[src/rtl/ps2_host_tx_if.sv]
// Request/status bundle between a command source and the PS/2 host transmitter.
// The source drives tx_data/tx_valid; the transmitter reports progress and outcome.
`timescale 1ns/1ps
interface ps2_host_tx_if;
   logic [7:0] tx_data;
   logic       tx_valid;
   logic       tx_ready;
   logic       busy;
   logic       done;
   logic       error;
   logic       rx_inhibit;

   modport master (
      output tx_data, tx_valid,
      input  tx_ready, busy, done, error, rx_inhibit
   );

   modport slave (
      input  tx_data, tx_valid,
      output tx_ready, busy, done, error, rx_inhibit
   );
endinterface

[src/rtl/ps2_host_tx.sv]
// Host-to-device PS/2 transmitter: inhibits the bus, sends start/data/parity/stop on the
// device's clock, checks the device ACK and reports done or error; pins are open-drain.
`timescale 1ns/1ps
module ps2_host_tx #(
   parameter int INHIBIT_CYCLES = 1200,
   parameter int TIMEOUT_CYCLES = 150000
) (
   input  logic         clk,
   input  logic         reset,
   ps2_host_tx_if.slave tx,
   input  logic         ps2_clk_in,
   input  logic         ps2_dat_in,
   output logic         ps2_clk_oe,
   output logic         ps2_dat_oe
);
   localparam int CNT_MAX = (INHIBIT_CYCLES > TIMEOUT_CYCLES) ? INHIBIT_CYCLES : TIMEOUT_CYCLES;
   localparam int CNT_W   = $clog2(CNT_MAX + 1);
   localparam logic [CNT_W-1:0] INHIBIT_LAST = CNT_W'(INHIBIT_CYCLES - 1);
   localparam logic [CNT_W-1:0] TIMEOUT_LAST = CNT_W'(TIMEOUT_CYCLES - 1);
   localparam logic [CNT_W-1:0] CNT_ZERO     = {CNT_W{1'b0}};
   localparam logic [CNT_W-1:0] CNT_ONE      = CNT_W'(1);
   localparam logic [3:0]       LAST_BIT     = 4'd9;

   typedef enum logic [2:0] {
      ST_IDLE    = 3'd0,
      ST_INHIBIT = 3'd1,
      ST_START   = 3'd2,
      ST_SEND    = 3'd3,
      ST_ACK     = 3'd4,
      ST_RELEASE = 3'd5
   } state_t;

   function automatic logic odd_parity(input logic [7:0] data);
      return ~^data;
   endfunction

   state_t           state_r, state_nxt_s;
   logic [CNT_W-1:0] cnt_r, cnt_nxt_s;
   logic [3:0]       bit_idx_r, bit_idx_nxt_s;
   logic [9:0]       frame_r, frame_nxt_s;
   logic             clk_meta_r, clk_sync_r, clk_prev_r;
   logic             dat_meta_r, dat_sync_r;
   logic             fe_s, timeout_s, line_idle_s;
   logic             clk_oe_r, clk_oe_nxt_s;
   logic             dat_oe_r, dat_oe_nxt_s;
   logic             tx_ready_r, tx_ready_nxt_s;
   logic             busy_r, busy_nxt_s;
   logic             done_r, done_nxt_s;
   logic             error_r, error_nxt_s;

   // Two-flop synchronisers for both pins plus the previous clock level for edge detection.
   always_ff @(posedge clk or posedge reset) begin
      if (reset) begin
         clk_meta_r <= 1'b1;
         clk_sync_r <= 1'b1;
         clk_prev_r <= 1'b1;
         dat_meta_r <= 1'b1;
         dat_sync_r <= 1'b1;
      end else begin
         clk_meta_r <= ps2_clk_in;
         clk_sync_r <= clk_meta_r;
         clk_prev_r <= clk_sync_r;
         dat_meta_r <= ps2_dat_in;
         dat_sync_r <= dat_meta_r;
      end
   end

   assign fe_s        = clk_prev_r & ~clk_sync_r;
   assign timeout_s   = (cnt_r == TIMEOUT_LAST);
   assign line_idle_s = clk_sync_r & dat_sync_r;

   // State register together with the registered datapath and outputs.
   always_ff @(posedge clk or posedge reset) begin
      if (reset) begin
         state_r    <= ST_IDLE;
         cnt_r      <= CNT_ZERO;
         bit_idx_r  <= 4'd0;
         frame_r    <= 10'd0;
         clk_oe_r   <= 1'b0;
         dat_oe_r   <= 1'b0;
         tx_ready_r <= 1'b1;
         busy_r     <= 1'b0;
         done_r     <= 1'b0;
         error_r    <= 1'b0;
      end else begin
         state_r    <= state_nxt_s;
         cnt_r      <= cnt_nxt_s;
         bit_idx_r  <= bit_idx_nxt_s;
         frame_r    <= frame_nxt_s;
         clk_oe_r   <= clk_oe_nxt_s;
         dat_oe_r   <= dat_oe_nxt_s;
         tx_ready_r <= tx_ready_nxt_s;
         busy_r     <= busy_nxt_s;
         done_r     <= done_nxt_s;
         error_r    <= error_nxt_s;
      end
   end

   // Next-state logic; a device edge takes priority over a timeout in the same cycle.
   always_comb begin
      state_nxt_s = state_r;
      case (state_r)
         ST_IDLE: begin
            if (tx.tx_valid) state_nxt_s = ST_INHIBIT;
            else             state_nxt_s = ST_IDLE;
         end
         ST_INHIBIT: begin
            if (cnt_r == INHIBIT_LAST) state_nxt_s = ST_START;
            else                       state_nxt_s = ST_INHIBIT;
         end
         ST_START: state_nxt_s = ST_SEND;
         ST_SEND: begin
            if (fe_s) begin
               if (bit_idx_r == LAST_BIT) state_nxt_s = ST_ACK;
               else                       state_nxt_s = ST_SEND;
            end else if (timeout_s) begin
               state_nxt_s = ST_IDLE;
            end else begin
               state_nxt_s = ST_SEND;
            end
         end
         ST_ACK: begin
            if (fe_s) begin
               if (dat_sync_r) state_nxt_s = ST_IDLE;
               else            state_nxt_s = ST_RELEASE;
            end else if (timeout_s) begin
               state_nxt_s = ST_IDLE;
            end else begin
               state_nxt_s = ST_ACK;
            end
         end
         ST_RELEASE: begin
            if (line_idle_s)    state_nxt_s = ST_IDLE;
            else if (timeout_s) state_nxt_s = ST_IDLE;
            else                state_nxt_s = ST_RELEASE;
         end
         default: state_nxt_s = ST_IDLE;
      endcase
   end

   // Output and datapath next values; the frame register shifts out LSB first on each device edge.
   always_comb begin
      bit_idx_nxt_s  = bit_idx_r;
      frame_nxt_s    = frame_r;
      dat_oe_nxt_s   = 1'b0;
      done_nxt_s     = 1'b0;
      error_nxt_s    = 1'b0;
      clk_oe_nxt_s   = (state_nxt_s == ST_INHIBIT) || (state_nxt_s == ST_START);
      tx_ready_nxt_s = (state_nxt_s == ST_IDLE);
      busy_nxt_s     = (state_nxt_s != ST_IDLE);

      if (state_nxt_s != state_r) begin
         cnt_nxt_s = CNT_ZERO;
      end else if (state_r == ST_IDLE) begin
         cnt_nxt_s = CNT_ZERO;
      end else if (fe_s && (state_r inside {ST_SEND, ST_ACK, ST_RELEASE})) begin
         cnt_nxt_s = CNT_ZERO;
      end else begin
         cnt_nxt_s = cnt_r + CNT_ONE;
      end

      case (state_r)
         ST_IDLE: begin
            bit_idx_nxt_s = 4'd0;
            if (tx.tx_valid) frame_nxt_s = {1'b1, odd_parity(tx.tx_data), tx.tx_data};
            else             frame_nxt_s = frame_r;
         end
         ST_INHIBIT: dat_oe_nxt_s = (state_nxt_s == ST_START);
         ST_START:   dat_oe_nxt_s = 1'b1;
         ST_SEND: begin
            if (state_nxt_s == ST_IDLE) begin
               error_nxt_s = 1'b1;
            end else if (fe_s) begin
               dat_oe_nxt_s  = ~frame_r[0];
               frame_nxt_s   = {1'b0, frame_r[9:1]};
               bit_idx_nxt_s = bit_idx_r + 4'd1;
            end else begin
               dat_oe_nxt_s = dat_oe_r;
            end
         end
         ST_ACK: begin
            if (state_nxt_s == ST_IDLE) error_nxt_s = 1'b1;
            else                        error_nxt_s = 1'b0;
         end
         ST_RELEASE: begin
            if (state_nxt_s != ST_IDLE) begin
               done_nxt_s = 1'b0;
            end else if (line_idle_s) begin
               done_nxt_s = 1'b1;
            end else begin
               error_nxt_s = 1'b1;
            end
         end
         default: dat_oe_nxt_s = 1'b0;
      endcase
   end

   assign ps2_clk_oe    = clk_oe_r;
   assign ps2_dat_oe    = dat_oe_r;
   assign tx.tx_ready   = tx_ready_r;
   assign tx.busy       = busy_r;
   assign tx.rx_inhibit = busy_r;
   assign tx.done       = done_r;
   assign tx.error      = error_r;
endmodule

[src/flat_wrapper.sv]
// flat-port wrapper written by rule: the top's interface ports become plain ports
module ps2_host_tx_flat 
#(
   parameter int INHIBIT_CYCLES = 1200,
   parameter int TIMEOUT_CYCLES = 150000
)
  (clk, reset, ps2_clk_in, ps2_dat_in, ps2_clk_oe, ps2_dat_oe, tx_tx_data, tx_tx_valid, tx_tx_ready, tx_busy, tx_done, tx_error, tx_rx_inhibit);
  ps2_host_tx_if tx_i ();
  input  logic clk;
  input  logic reset;
  input  logic ps2_clk_in;
  input  logic ps2_dat_in;
  output logic ps2_clk_oe;
  output logic ps2_dat_oe;
  input wire logic [$bits(tx_i.tx_data)-1:0] tx_tx_data;
  input wire logic [$bits(tx_i.tx_valid)-1:0] tx_tx_valid;
  output wire logic [$bits(tx_i.tx_ready)-1:0] tx_tx_ready;
  output wire logic [$bits(tx_i.busy)-1:0] tx_busy;
  output wire logic [$bits(tx_i.done)-1:0] tx_done;
  output wire logic [$bits(tx_i.error)-1:0] tx_error;
  output wire logic [$bits(tx_i.rx_inhibit)-1:0] tx_rx_inhibit;
  assign tx_i.tx_data = tx_tx_data;
  assign tx_i.tx_valid = tx_tx_valid;
  assign tx_tx_ready = tx_i.tx_ready;
  assign tx_busy = tx_i.busy;
  assign tx_done = tx_i.done;
  assign tx_error = tx_i.error;
  assign tx_rx_inhibit = tx_i.rx_inhibit;
  ps2_host_tx #(.INHIBIT_CYCLES(INHIBIT_CYCLES), .TIMEOUT_CYCLES(TIMEOUT_CYCLES)) u_core (.clk(clk), .reset(reset), .tx(tx_i), .ps2_clk_in(ps2_clk_in), .ps2_dat_in(ps2_dat_in), .ps2_clk_oe(ps2_clk_oe), .ps2_dat_oe(ps2_dat_oe));
endmodule
[config.mk]
export PLATFORM = ihp-sg13g2
export DESIGN_NAME = ps2_host_tx_flat
export DESIGN_NICKNAME = d
export VERILOG_FILES = /design/src/rtl/ps2_host_tx_if.sv /design/src/rtl/ps2_host_tx.sv /design/src/flat_wrapper.sv
export SDC_FILE = /design/constraint.sdc
export NUM_CORES = 1
export LEC_CHECK = 0
export ABC_AREA = 1
export BUFFER_PORTS_ARGS = -buffer_cell sg13g2_buf_2
export CAP_MARGIN = 25
export CORE_MARGIN = 20
export CORE_UTILIZATION = 53
export CTS_CLUSTER_DIAMETER = 120
export DETAILED_ROUTE_END_ITERATION = 16
export PLACE_DENSITY = 0.78
export SLEW_MARGIN = 20
export SYNTH_ARGS = -nofsm -noshare
export SYNTH_HDL_FRONTEND = slang
export SYNTH_SLANG_ARGS = --single-unit
export TNS_END_PERCENT = 1
[constraint.sdc]
create_clock -name clk -period 1.36 [get_ports clk]
set_input_delay 0.136 -clock clk [delete_from_list [all_inputs] [get_ports clk]]
set_output_delay 0.136 -clock clk [all_outputs]
set_load 0.005 [all_outputs]
# Yosys cells after proc, flatten, opt, wreduce, memory -nomap -nowiden
# Cells that the tools add are included.
# W data, S select, Z words.
dict set report totals {
  output_inout_bits 7
  input_bits 13
  regBits 46
  wordCells 78
}
dict set report classes {
  reduce_logical 11
  bitwise 4
  n_eq_ne 15
  n_addsub 2
  n_mux 31
}
# op count
set op_table {}
lappend op_table {{$mux W18} 3}
lappend op_table {{$mux W10} 3}
lappend op_table {{$mux W3} 7}
lappend op_table {{$pmux W10 S2} 1}
lappend op_table {{$add A18 B1 Y18 const B} 1}
lappend op_table {{$eq A18 B11 Y1 const B} 1}
lappend op_table {{$eq A18 B18 Y1 const B} 1}
lappend op_table {{$pmux W3 S6} 1}
lappend op_table {{$eq A3 B2 Y1 const B} 3}
lappend op_table {{$mux W1} 9}
lappend op_table {{$mux W4} 2}
lappend op_table {{$pmux W4 S2} 1}
lappend op_table {{$reduce_xnor A8 Y1} 1}
lappend op_table {{$eq A3 B1 Y1 const B} 2}
lappend op_table {{$eq A3 B3 Y1 const B} 2}
lappend op_table {{$logic_not A3 Y1} 2}
lappend op_table {{$reduce_bool A3 Y1} 2}
lappend op_table {{$add A4 B1 Y4 const B} 1}
lappend op_table {{$eq A4 B4 Y1 const B} 1}
lappend op_table {{$mux W2} 2}
lappend op_table {{$ne A2 B2 Y1 const B} 2}
lappend op_table {{$reduce_and A4 Y1} 1}
lappend op_table {{$ne A3 B1 Y1 const B} 1}
lappend op_table {{$ne A3 B3 Y1} 1}
lappend op_table {{10 further kinds} 12}

# Depth between registers and ports, before layout
# Gate-level depths: netlist of the first run.
dict set report logic_depth {
  ltp_word 7
  ltp_mapped 13
  depth_no_buf 12
}

# Least setup slack after synthesis of the first run
# Ideal clock, no wire load.
dict set report synth_path {
  path_type {reg-to-reg}
  from {register u_core.cnt_r[2]}
  to {register u_core.cnt_r[17]}
  n_path_buf 0
  period_less_slack_ns 1.477
  slack_ns -0.117
  required_time_ns 1.241
  setup_ns 0.119
  arrival_ns 1.358
  path_stages_with_launch 10
  cell_sequence {dfrbpq_1 -> inv_8 -> nor3_2 -> nand4_1 -> nor3_2 -> nand4_1 -> nor3_2 -> nand3_1 -> nand2_1 -> nor2b_2}
}
dict set report synth_between {
  elab_chain_len 6
  elab_cells_between_ends 15
  classes_between {add/sub: 1; eq/ne: 3; mux: 11}
}
# item line
set synth_rtl {}
lappend synth_rtl {{from (decl)} ps2_host_tx.sv:38} ;# logic [CNT_W-1:0] cnt_r, cnt_nxt_s;
lappend synth_rtl {{from (signal assigned)} ps2_host_tx.sv:87} ;# cnt_r <= cnt_nxt_s;
lappend synth_rtl {{$eq A18 B18 Y1} ps2_host_tx.sv:69} ;# assign timeout_s = (cnt_r == TIMEOUT_LAST);
lappend synth_rtl {{$mux W3 (tied with other cells)} ps2_host_tx.sv:134} ;# else if (timeout_s) state_nxt_s = ST_IDLE;
lappend synth_rtl {{$mux W3, on equally long branches} {ps2_host_tx.sv:133, ps2_host_tx.sv:113, ps2_host_tx.sv:123}}
lappend synth_rtl {{$pmux W3 S6} ps2_host_tx.sv:102} ;# case (state_r)
lappend synth_rtl {{$ne A3 B3 Y1} ps2_host_tx.sv:152} ;# if (state_nxt_s != state_r) begin
lappend synth_rtl {{$mux W18 (*)} ps2_host_tx.sv:152}
lappend synth_rtl {{named net u_core.cnt_nxt_s[17]} ps2_host_tx.sv:38}
# The timed path passes the listed nets; every way through them passes the cells marked *.
# A chain may end at the register's enable or synchronous reset.

# Final worst setup path of the first run
# Ends and elaborated chain as after synthesis.

==> metrics.cfg, run 1 <==
[outcome]
status = complete, no violations

[logic_synthesis]
yosysTopAreaCellShare_pct = 55.9
ys.flop_type = dfrbpq_1
synthTopCellsByCount = 46 x dfrbpq_1, 43 x inv_1, 34 x nor2_1
syn_nets = 274
yosys-top-cells-area = dfrbpq_1 56%, nor2_1 6.1%, nor3_1 6.1%, inv_1 5.8%, o21ai_1 5.2%
synthesis.area_um2 = 4030
yosysSeqAreaShare_pct = 55.9
synth.distinct_cells = 21
post-synth-top-count-cell = dfrbpq_1
synthCells = 261
ys_ff_latch = 46
yosysTopAreaCell = dfrbpq_1
syn_avg_cell_area_um2 = 15.5
yosysWarningCount = 1

[grt]
track_usage_pct = 5.72
grt_pass1_wl_mm = 10.5
grt_pass1_vias = 1912
grt_max_degree = 9
grt-ovfl-total = 0
antenna_found_initial = 0

[power_and_ir_drop]
leakage_nw = 175
ir_drop_uv = 12800
power_density_nw_per_um2 = 495
p_total_mw = 2.39

[finish]
fin_util_pct = 66.9
design_area_um2 = 4840
layout-drive-gt1-share_pct = 20.4
syn_to_final_growth_pct = 19.9
diodes = 0
nets = 351

[drt]
wirelength_mm = 6.45
wl_metal3_mm = 2.74
drt_iter0_drc = 100
firstDrtPassIters = 4
vias = 1913
wl_metal4_um = 109
post_drt_wl_per_cell_um = 19.1
viasPerCell = 5.66
ant_nets = 0
wl_metal2_mm = 3.60
drc = 0

[clock_tree]
insertion_delay_ps = 220
tritoncts = built
clock-root-buffer = buf_4
numCtsBuffers = 9
ctsHtreeMaxLevel = 3
clock_path_buffers = 2
path_clk_slew_ps = 40
clock-sinks = 46

[placed_design]
portBuffers = 19
placed_area_um2 = 4490
hpwl_mm = 4.87
gp_congestion = 0.477

[floorplanning]
die_y_um = 127
row_count = 22
fp.dieArea_um2 = 16200
tap_cells = 0
die_x_um = 127
core_area_um2 = 7220
pin_count = 20
start_util_pct = 55.8

[critical_path]
critPathKind = flop to flop
slowest_delay_ps = 220
critPathMaxFanout = 3
cpMostUsedCell = nor3_2
arrival_ps = 1450
critPathCaptureType = flop
r2r_cells = 10
required_ps = 1470
crit_family = simple AND/OR/NAND/NOR gates
critPathCapture = u_core.cnt_r[17]
crit_cells = 10
startpoint_type = flop
path_buf_inv = 2
path_cells = inv_8 > nor3_2 > nand4_1 > nor3_2 > nand4_1 > buf_2 > nor3_2 > nand3_1 > nand2_1 > nor2b_2
reg2reg_setup_slack_ps = 20
reg2reg_to = u_core.cnt_r[17]
reg2reg_from = u_core.cnt_r[2]
startpoint = u_core.cnt_r[2]
slowest_stage = dfrbpq_2

[sta]
hold_viol_final = 0
relSlewSlack_pct = 91.9
finalCriticalPeriod_ps = 1340
maxSlewViolCount = 0
finClkSkew_ps = 3.41
worst_pin_slew_ps = 204
setup_viol = 0
fmax_mhz = 744
finalCritPeriodShare_pct = 98.8
rsz0062_at_grt = yes
fanout_violations = 0

[hold_path]
min_from = tx_tx_data[7]
min_path_type = input port to flop

[job]
drv_cap = 0

[metal layers]
layer   track usage [%]  share of wire, %  vias up
Metal1                -                 -     1037
Metal5                0                 0        -
Metal4                0               1.7        0
Metal3             8.98                43       35
Metal2             14.6                56      841
[layout by cell type, fill, tap and decap left out]
master / instances
buf_4: 11
nor2_1: 32
inv_1: 38
nor4_2: 1
nor4_1: 3
nand4_1: 7
nand2_2: 3
a21oi_1: 8
nor3_2: 7
buf_1: 40
inv_8: 1
xor2_1: 2
o21ai_1: 23
dlygate4sd3_1: 2
dfrbpq_1: 38
nand3b_1: 1
buf_8: 1
nor2_2: 2
buf_2: 25
nor3_1: 23
nand2_1: 24
and2_1: 2
xnor2_1: 5
nor2b_1: 3
nor2b_2: 2
nand3_1: 8
inv_2: 7
nand2b_1: 10
dfrbpq_2: 8
a21oi_2: 1
[worst reg2reg max path, stage delays in order, from the launching register on]
cell and delay (ps):
dfrbpq_2 220, inv_8 30, nor3_2 100, nand4_1 170, nor3_2 110, nand4_1 100
buf_2 110, nor3_2 110, nand3_1 130, nand2_1 60, nor2b_2 100
[area by class of cell]
class	instances	area, µm²
Inverter	44	265
Timing Repair Buffer	70	602
Clock inverter	2	10.9
Sequential cell	46	2270
Clock buffer	9	131
Multi-Input combinational cell	167	1560
Fill cell	352	2390
[sequential cells by signal, indices dropped and copies added, names as in the netlist, 3 cells and up]
register	cells
u_core.state_r	3
u_core.bit_idx_r	4
u_core.frame_r	10
u_core.cnt_r	18
[logic make-up (layout without fill, tap and decap cells)]
family,Yosys count,in the layout,synth area share (%)
buffers and inverters,48,125,6.97
and+or+nand+nor,128,128,27.4
DFF,46,46,55.9
xor gates and xnor gates,7,7,2.52
AOI/OAI and AO/OA,32,32,7.20
[stage by stage]
step / setup TNS [ps] / worst slack (ps) / std cells / hold slack, ps
floorplan: -359 / -117 / 261 / 184
global placement: 0 / 12.8 / 315 / 185
detailed placement: -608 / -68.2 / 315 / 184
CTS: 0 / 2.01 / 329 / 7.44
global route: -994 / -103 / 338 / 165
finish: 0 / 15.7 / 338 / 154
[where the power goes]
group | switching, mW | internal [mW] | total [mW]
Combinational | 0.0419 | 0.0366 | 0.0786
Sequential | 0.00133 | 1.79 | 1.79
Clock | 0.274 | 0.247 | 0.522
[worst min path at each step]
stage | endpoint | slack, ps | cells past startpoint
finish | u_core.frame_r[7] | 150 | 3
global route | u_core.frame_r[7] | 170 | 3
CTS | u_core.dat_meta_r | 7 | 2
detailed placement | u_core.clk_sync_r | 180 | 0
global placement | u_core.clk_sync_r | 180 | 0
floorplan | u_core.clk_sync_r | 180 | 0
[repair_timing]
item | 4_1_cts | 5_1_grt
resized for setup | 7 | 22
pin swaps | 2 | 6
endpoints found under the setup margin | 18 | 22
hold endpoints to repair | 0 | 2
cloned | 0 | 0
hold buffers | 0 | 2
setup buffers | 3 | 8
Power figures use the tool's default switching activity.
==> run 2, diff against run 1 <==
--- a/config.mk
+++ b/config.mk
@@ -6,13 +6,13 @@
 export NUM_CORES = 1
 export LEC_CHECK = 0
 export ABC_AREA = 1
-export BUFFER_PORTS_ARGS = -buffer_cell sg13g2_buf_2
 export CAP_MARGIN = 25
 export CORE_MARGIN = 20
-export CORE_UTILIZATION = 53
+export CORE_UTILIZATION = 55
 export CTS_CLUSTER_DIAMETER = 120
 export DETAILED_ROUTE_END_ITERATION = 16
-export PLACE_DENSITY = 0.78
+export DONT_BUFFER_PORTS = 1
+export PLACE_DENSITY = 0.77
 export SLEW_MARGIN = 20
 export SYNTH_ARGS = -nofsm -noshare
 export SYNTH_HDL_FRONTEND = slang
==> run 2 against run 1 <==
Hold slack worse by 100 ps. Die area fell by 2.5%. Setup slack worse by 6.9 ps. Register-to-register slack about the same. Cell count down 8.9%. Largest cell class unchanged. Design area shrank 5.0%. Fmax shrank 0.51%. First-iteration DRC count is 31% lower. Non-clock buffer count down 30.
==> metrics.cfg, run 2 (synthesis results as in run 1) <==
[finish]
design_area_um2 = 4590  ; -5.0%
layout-drive-gt1-share_pct = 16.2  ; -4.2 points
largest_register_ffs = 18  ; unchanged
diodes = 0  ; unchanged
layout_common_cells = 42 x inv_1, 39 x dfrbpq_1, 32 x nor2_1, 25 x nor3_1, 25 x buf_1
layout_commonest_cell = inv_1
layout.cells.non_filler = 308  ; -8.9%
nets = 321  ; -8.5%
fill_cells = 335  ; -4.8%
syn_to_final_growth_pct = 13.9
largest_registers = u_core.cnt_r (18), u_core.frame_r (10), u_core.bit_idx_r (4)
regMostFlops = u_core.cnt_r

[power_and_ir_drop]
power_density_nw_per_um2 = 520  ; +5.1%
leakage_nw = 159  ; -9.2%
ir_drop_uv = 8190  ; -36%

[placed_design]
placed_area_um2 = 4250  ; -5.4%
dpl_worst_slack_ps = -84.8  ; -16.5 ps
numPlacedInstances = 288  ; -8.6%
hpwl_mm = 4.69  ; -3.7%
portBuffers = 0  ; -19
gp_congestion = 0.484  ; +1.3%

[floorplanning]
row_count = 21  ; -4.5%
die_x_um = 126  ; -1.3%
pin_count = 20  ; unchanged
fp.dieArea_um2 = 15800  ; -2.5%
tap_cells = 0  ; unchanged
core_area_um2 = 6780  ; -6.1%
start_util_pct = 59.5  ; +3.6 points
die_y_um = 126  ; -1.3%

[grt]
grt-ovfl-total = 0  ; unchanged
antenna_found_initial = 0  ; unchanged
grt_pass1_wl_mm = 10.1  ; -3.8%
track_usage_pct = 5.73  ; +0.010 points
grt_max_degree = 9  ; unchanged
grt_pass1_vias = 1820  ; -4.8%

[outcome]
status = complete, no violations

[hold_path]
min_from = tx_tx_data[7]
min_path_type = input port to flop
min_to = u_core.frame_r[7]
hold-path-cell-count = 2  ; -1

[drt]
firstDrtPassIters = 4  ; unchanged
drt_iter0_drc = 69  ; -31%
vias = 1791  ; -6.4%
viasPerCell = 5.81  ; +2.7%
ant_nets = 0  ; unchanged
drc = 0  ; unchanged
wirelength_mm = 6.24  ; -3.3%
post_drt_wl_per_cell_um = 20.3  ; +6.1%

[sta]
setup_viol = 0  ; unchanged
finalCritPeriodShare_pct = 99.3  ; +0.50 points
rsz0062_at_grt = yes
fanout_violations = 0  ; unchanged
fin_ws_ps = 8.88  ; -6.86 ps
worst_pin_slew_ps = 217  ; +12.9 ps
finalCriticalPeriod_ps = 1350  ; +6.86 ps
fin_hold_ws_ps = 51.2  ; -103 ps
relSlewSlack_pct = 91.3  ; -0.51 points
hold_viol_final = 0  ; unchanged
finClkSkew_ps = 4.86  ; +1.46 ps
maxSlewViolCount = 0  ; unchanged
fmax_mhz = 740  ; -0.51%
setup_tns_ps = 0  ; unchanged

[critical_path]
critPathKind = flop to flop
critPathCaptureType = flop
slowest_stage = dfrbpq_2
reg2reg_setup_slack_ps = 9  ; about the same
path_cells = nand2_2 > nor3_2 > nand4_1 > nor3_2 > nand4_1 > buf_2 > nor3_2 > nand3_1 > nand2_1 > nor2b_2
slowest_delay_ps = 200  ; -20 ps
cpMostUsedCell = nor3_2
required_ps = 1470  ; about the same
reg2reg_from = u_core.cnt_r[0]
startpoint_type = flop
reg2reg_to = u_core.cnt_r[17]
r2r_cells = 10  ; unchanged
critPathMaxFanout = 3  ; unchanged
arrival_ps = 1460  ; about the same

[clock_tree]
path_clk_slew_ps = 40  ; about the same
clock_path_buffers = 2  ; unchanged
tritoncts = built
numCtsBuffers = 9  ; unchanged
ctsHtreeMaxLevel = 3  ; unchanged
clock-root-buffer = buf_4
clock-sinks = 46  ; unchanged
insertion_delay_ps = 230  ; about the same

[job]
drv_cap = 0  ; unchanged

==> run 2: cell count changes in the layout (fill, tap and decap cells not counted), sizes merged <==
cell,change
buf,-30
==> run 2: cell type report <==
cell class	instances	area, µm²	share of cell area, %
Timing Repair Buffer	40	363	7.90
Clock buffer	9	131	2.84
Inverter	44	258	5.61
Multi-Input combinational cell	167	1570	34.1
Clock inverter	2	10.9	0.237
Sequential cell	46	2270	49.3
==> run 2: how the worst max path moves through the flow <==
stage	startpoint	endpoint	slack (ps)	cells past startpoint
floorplan	u_core.cnt_r[2]	u_core.cnt_r[17]	-120	9
global placement	u_core.cnt_r[2]	u_core.cnt_r[2]	-1	12
detailed placement	u_core.cnt_r[2]	u_core.cnt_r[9]	-80	12
CTS	u_core.cnt_r[0]	u_core.cnt_r[16]	-50	8
global route	u_core.cnt_r[0]	u_core.ps2_dat_oe	-90	11
finish	u_core.cnt_r[0]	u_core.cnt_r[17]	9	10
==> run 2: timing repair <==
action | 4_1_cts | 5_1_grt
resized for setup | 7 | 21
setup buffers | 1 | 6
hold buffers | 2 | 0
endpoints found under the hold margin | 2 | 0
pin swaps | 0 | 7
endpoints found under the setup margin | 18 | 22
==> run 2: stage by stage <==
step / total power, mW / util (%)
after floorplan: 1.85 / -
after global placement: 1.87 / 62.6
after detailed placement: 1.87 / 62.6
after CTS: 2.40 / 65.8
after global routing: 2.45 / 67.7
final: 2.39 / 67.7
==> run 2: critical path: cells and delay by family, from the launching register on <==
family                 cells  cell delay [ps]
buffers and inverters      1              110
and+or+nand+nor            9              910
DFF                        1              200
==> run 2: per-layer routing <==
layer	up-vias	global-route usage [%]	wire length, µm
Metal1	977	-	-
Metal2	770	14.2	3320
Metal3	40	9.31	2750
Metal4	4	0.0597	151
Metal5	-	0	17
==> run 2: report_power, final <==
part / switching (mW) / internal (mW)
Combinational: 0.0348 / 0.0260
Clock: 0.288 / 0.247
Sequential: 0.00142 / 1.79
Total: 0.324 / 2.06
==> run 3, diff against run 2 <==
--- a/config.mk
+++ b/config.mk
@@ -12,7 +12,7 @@
 export CTS_CLUSTER_DIAMETER = 120
 export DETAILED_ROUTE_END_ITERATION = 16
 export DONT_BUFFER_PORTS = 1
-export PLACE_DENSITY = 0.77
+export PLACE_DENSITY_LB_ADDON = 0.05
 export SLEW_MARGIN = 20
 export SYNTH_ARGS = -nofsm -noshare
 export SYNTH_HDL_FRONTEND = slang
==> constraint.sdc (replaced) <==
create_clock -name clk -period 1.36 [get_ports clk]
set_input_delay 0.272 -clock clk [delete_from_list [all_inputs] [get_ports clk]]
set_output_delay 0.272 -clock clk [all_outputs]
set_load 0.005 [all_outputs]
==> run 3 against run 2 <==
The flow now finishes with violations (negative setup slack). Non-clock buffer count increased by 25. Combinational power fell by 0.8%. Global-route usage increased by 0.17 points. First-iteration DRC count up 13%.
==> metrics.cfg, run 3 (synthesis results as in run 1) <==
[finish]
diodes = 0  ; unchanged
ff_latch_area_um2 = 2260  ; about the same
largest_register_ffs = 18  ; unchanged
layout-drive-gt1-share_pct = 16.5  ; +0.28 points
largest_registers = u_core.cnt_r (18), u_core.frame_r (10), u_core.bit_idx_r (4)
multiInputGateArea_um2 = 1600  ; +2.4%
fill_cells = 340  ; +1.5%
layout_commonest_cell = buf_1
fin_util_pct = 70.6  ; +2.8 points
regMostFlops = u_core.cnt_r
nets = 346  ; +7.8%
syn_to_final_growth_pct = 18.7
layout_common_cells = 55 x buf_1, 40 x inv_1, 40 x dfrbpq_1, 29 x nor2_1
design_area_um2 = 4790  ; +4.2%

[critical_path]
critPathKind = flop to flop
reg2reg_from = u_core.cnt_r[13]
slowest_stage = dfrbpq_1
path_buf_inv = 3  ; +2
slowest_delay_ps = 190  ; about the same
reg2reg_setup_slack_ps = -30  ; -40 ps
startpoint = u_core.cnt_r[13]
critPathMaxFanout = 3  ; unchanged
crit_family = simple AND/OR/NAND/NOR gates
path_cells = nor3_1 > nor2b_2 > buf_1 > nand3_1 > buf_1 > nand2_1 > nand3_1 > nor2_1 > nand2b_1 > buf_1 > nand3_1 > a21oi_1
critPathCaptureType = flop
required_ps = 1470  ; about the same
startpoint_type = flop
r2r_cells = 12  ; +2
arrival_ps = 1500  ; +40 ps
reg2reg_to = u_core.ps2_dat_oe

[floorplanning]
start_util_pct = 59.5  ; unchanged
row_count = 21  ; unchanged
die_x_um = 126  ; unchanged
die_y_um = 126  ; unchanged
pin_count = 20  ; unchanged
tap_cells = 0  ; unchanged
fp.dieArea_um2 = 15800  ; unchanged
core_area_um2 = 6780  ; unchanged

[clock_tree]
tritoncts = built
ctsHtreeMaxLevel = 3  ; unchanged
clock_path_buffers = 2  ; unchanged
insertion_delay_ps = 230  ; about the same
clock-root-buffer = buf_4
path_clk_slew_ps = 40  ; about the same
clock-sinks = 46  ; unchanged
numCtsBuffers = 9  ; unchanged

[drt]
wirelength_mm = 6.56  ; +5.2%
ant_nets = 0  ; unchanged
dr.max_layer_used = Metal4
viasPerCell = 5.71  ; -1.7%
firstDrtPassIters = 4  ; unchanged
drc = 0  ; unchanged
wl_metal3_mm = 3.04  ; +11%
drt_iter0_drc = 78  ; +13%
post_drt_wl_per_cell_um = 19.7  ; -2.7%
vias = 1903  ; +6.3%
wl_metal4_um = 218  ; +44%
wl_metal2_mm = 3.30  ; -0.45%

[power_and_ir_drop]
netSwitchingPower_mw = 0.312  ; -3.7%
power_density_nw_per_um2 = 496  ; -4.6%
leakage_nw = 145  ; -8.6%
p_sw_share_pct = 13.1  ; -0.44 points
power.share.clock_pct = 22.0  ; -0.4 points
ir_drop_uv = 4830  ; -41%
p_int_mw = 2.06  ; about the same
p_total_mw = 2.38  ; -0.56%
sequentialPowerShare_pct = 75.5  ; +0.5 points
combPwrFrac_pct = 2.5  ; about the same

[sta]
fin_ws_ps = -30.7  ; -39.6 ps
fmax_mhz = 719  ; -2.8%
finClkSkew_ps = 4.10  ; -0.767 ps
hold_viol_final = 0  ; unchanged
finalCriticalPeriod_ps = 1390  ; +39.6 ps
fanout_violations = 0  ; unchanged
maxSlewViolCount = 0  ; unchanged
finalCritPeriodShare_pct = 102  ; +2.9 points
relSlewSlack_pct = 90.6  ; -0.72 points
worst_pin_slew_ps = 235  ; +18.0 ps
setup_viol = 7  ; +7
setup_tns_ps = -126  ; -126 ps
rsz0062_at_grt = yes

[grt]
grt_pass1_wl_mm = 10.5  ; +4.1%
track_usage_pct = 5.91  ; +0.17 points
grt_max_degree = 9  ; unchanged
antenna_found_initial = 0  ; unchanged
grt_pass1_vias = 1909  ; +4.9%
grt-ovfl-total = 0  ; unchanged

[placed_design]
placed_area_um2 = 4400  ; +3.6%
hpwl_mm = 4.97  ; +6.0%
gp_congestion = 0.486  ; +0.54%
portBuffers = 0  ; unchanged

[job]
drv_cap = 0  ; unchanged

[hold_path]
min_to = u_core.dat_meta_r
min_from = ps2_dat_in
hold-path-cell-count = 1  ; -1
min_path_type = input port to flop

[outcome]
status = complete, but fails checks
violations = negative setup slack

==> run 3: cell types whose count changed in the layout (fill, tap and decap cells not counted), moves of 2 or more <==
cell	previous run	this run
buf_1	25	55
buf_2	9	7
dlygate4sd3_1	2	0
inv_1	42	40
inv_2	3	5
nor2_1	32	29
nor2_2	2	5
nor3_1	25	21
nor3_2	5	9
==> run 3: area by class of cell <==
| class | count | share of cell area (%) |
|---|---|---|
| clock inverters | 2 | 0.227 |
| flip-flops and latches | 46 | 47.3 |
| clock buffers | 9 | 2.73 |
| inverters | 44 | 5.46 |
| multi-input cells | 167 | 33.5 |
| repair buffers | 65 | 10.8 |
==> run 3: power by group through the flow <==
| stage | sequential, mW | clock (mW) | combinational (mW) |
|---|---|---|---|
| after global placement | 1.81 | 0 | 0.0591 |
| after detailed placement | 1.81 | 0 | 0.0597 |
| after CTS | 1.79 | 0.538 | 0.0602 |
| final | 1.79 | 0.522 | 0.0603 |
| after floorplan | 1.81 | 0 | 0.0405 |
| after global routing | 1.79 | 0.583 | 0.0666 |
==> run 3: worst max path at each step <==
stage                              endpoint  slack [ps]  cells after the start
after floorplan            u_core.cnt_r[17]        -120                      9
after global placement     u_core.cnt_r[17]         -60                     10
after detailed placement   u_core.cnt_r[17]        -110                     10
after CTS                  u_core.cnt_r[17]         -40                     11
after global routing      u_core.ps2_dat_oe        -140                     12
final                     u_core.ps2_dat_oe         -30                     12
==> run 3: metrics by stage <==
step                      hold WS [ps]  setup WS [ps]  cells
after floorplan                    184           -117    261
after global placement             185          -58.0    308
after detailed placement           185           -108    308
after CTS                         83.1          -38.1    324
after global routing              69.1           -139    333
final                             93.3          -30.7    333
==> run 3: per-layer routing <==
layer,GRT usage [%],up-vias
Metal1,-,1027
Metal2,13.8,841
Metal3,10.2,35
Metal4,0,0
Metal5,0,-
==> run 3: timing repair <==
| item | in CTS | in global routing |
|---|---|---|
| gates resized for setup | 5 | 28 |
| endpoints found under the setup margin | 19 | 22 |
| setup buffers | 5 | 9 |
| endpoints found under the hold margin | 0 | 0 |
| hold buffers | 0 | 0 |
| pin swaps | 3 | 12 |
==> run 3: worst register-to-register path, stage by stage (launching register included) <==
cell	delay, ps
dfrbpq_1	190
nor3_1	110
nor2b_2	130
buf_1	80
nand3_1	110
buf_1	100
nand2_1	40
nand3_1	120
nor2_1	90
nand2b_1	110
buf_1	90
nand3_1	40
a21oi_1	60
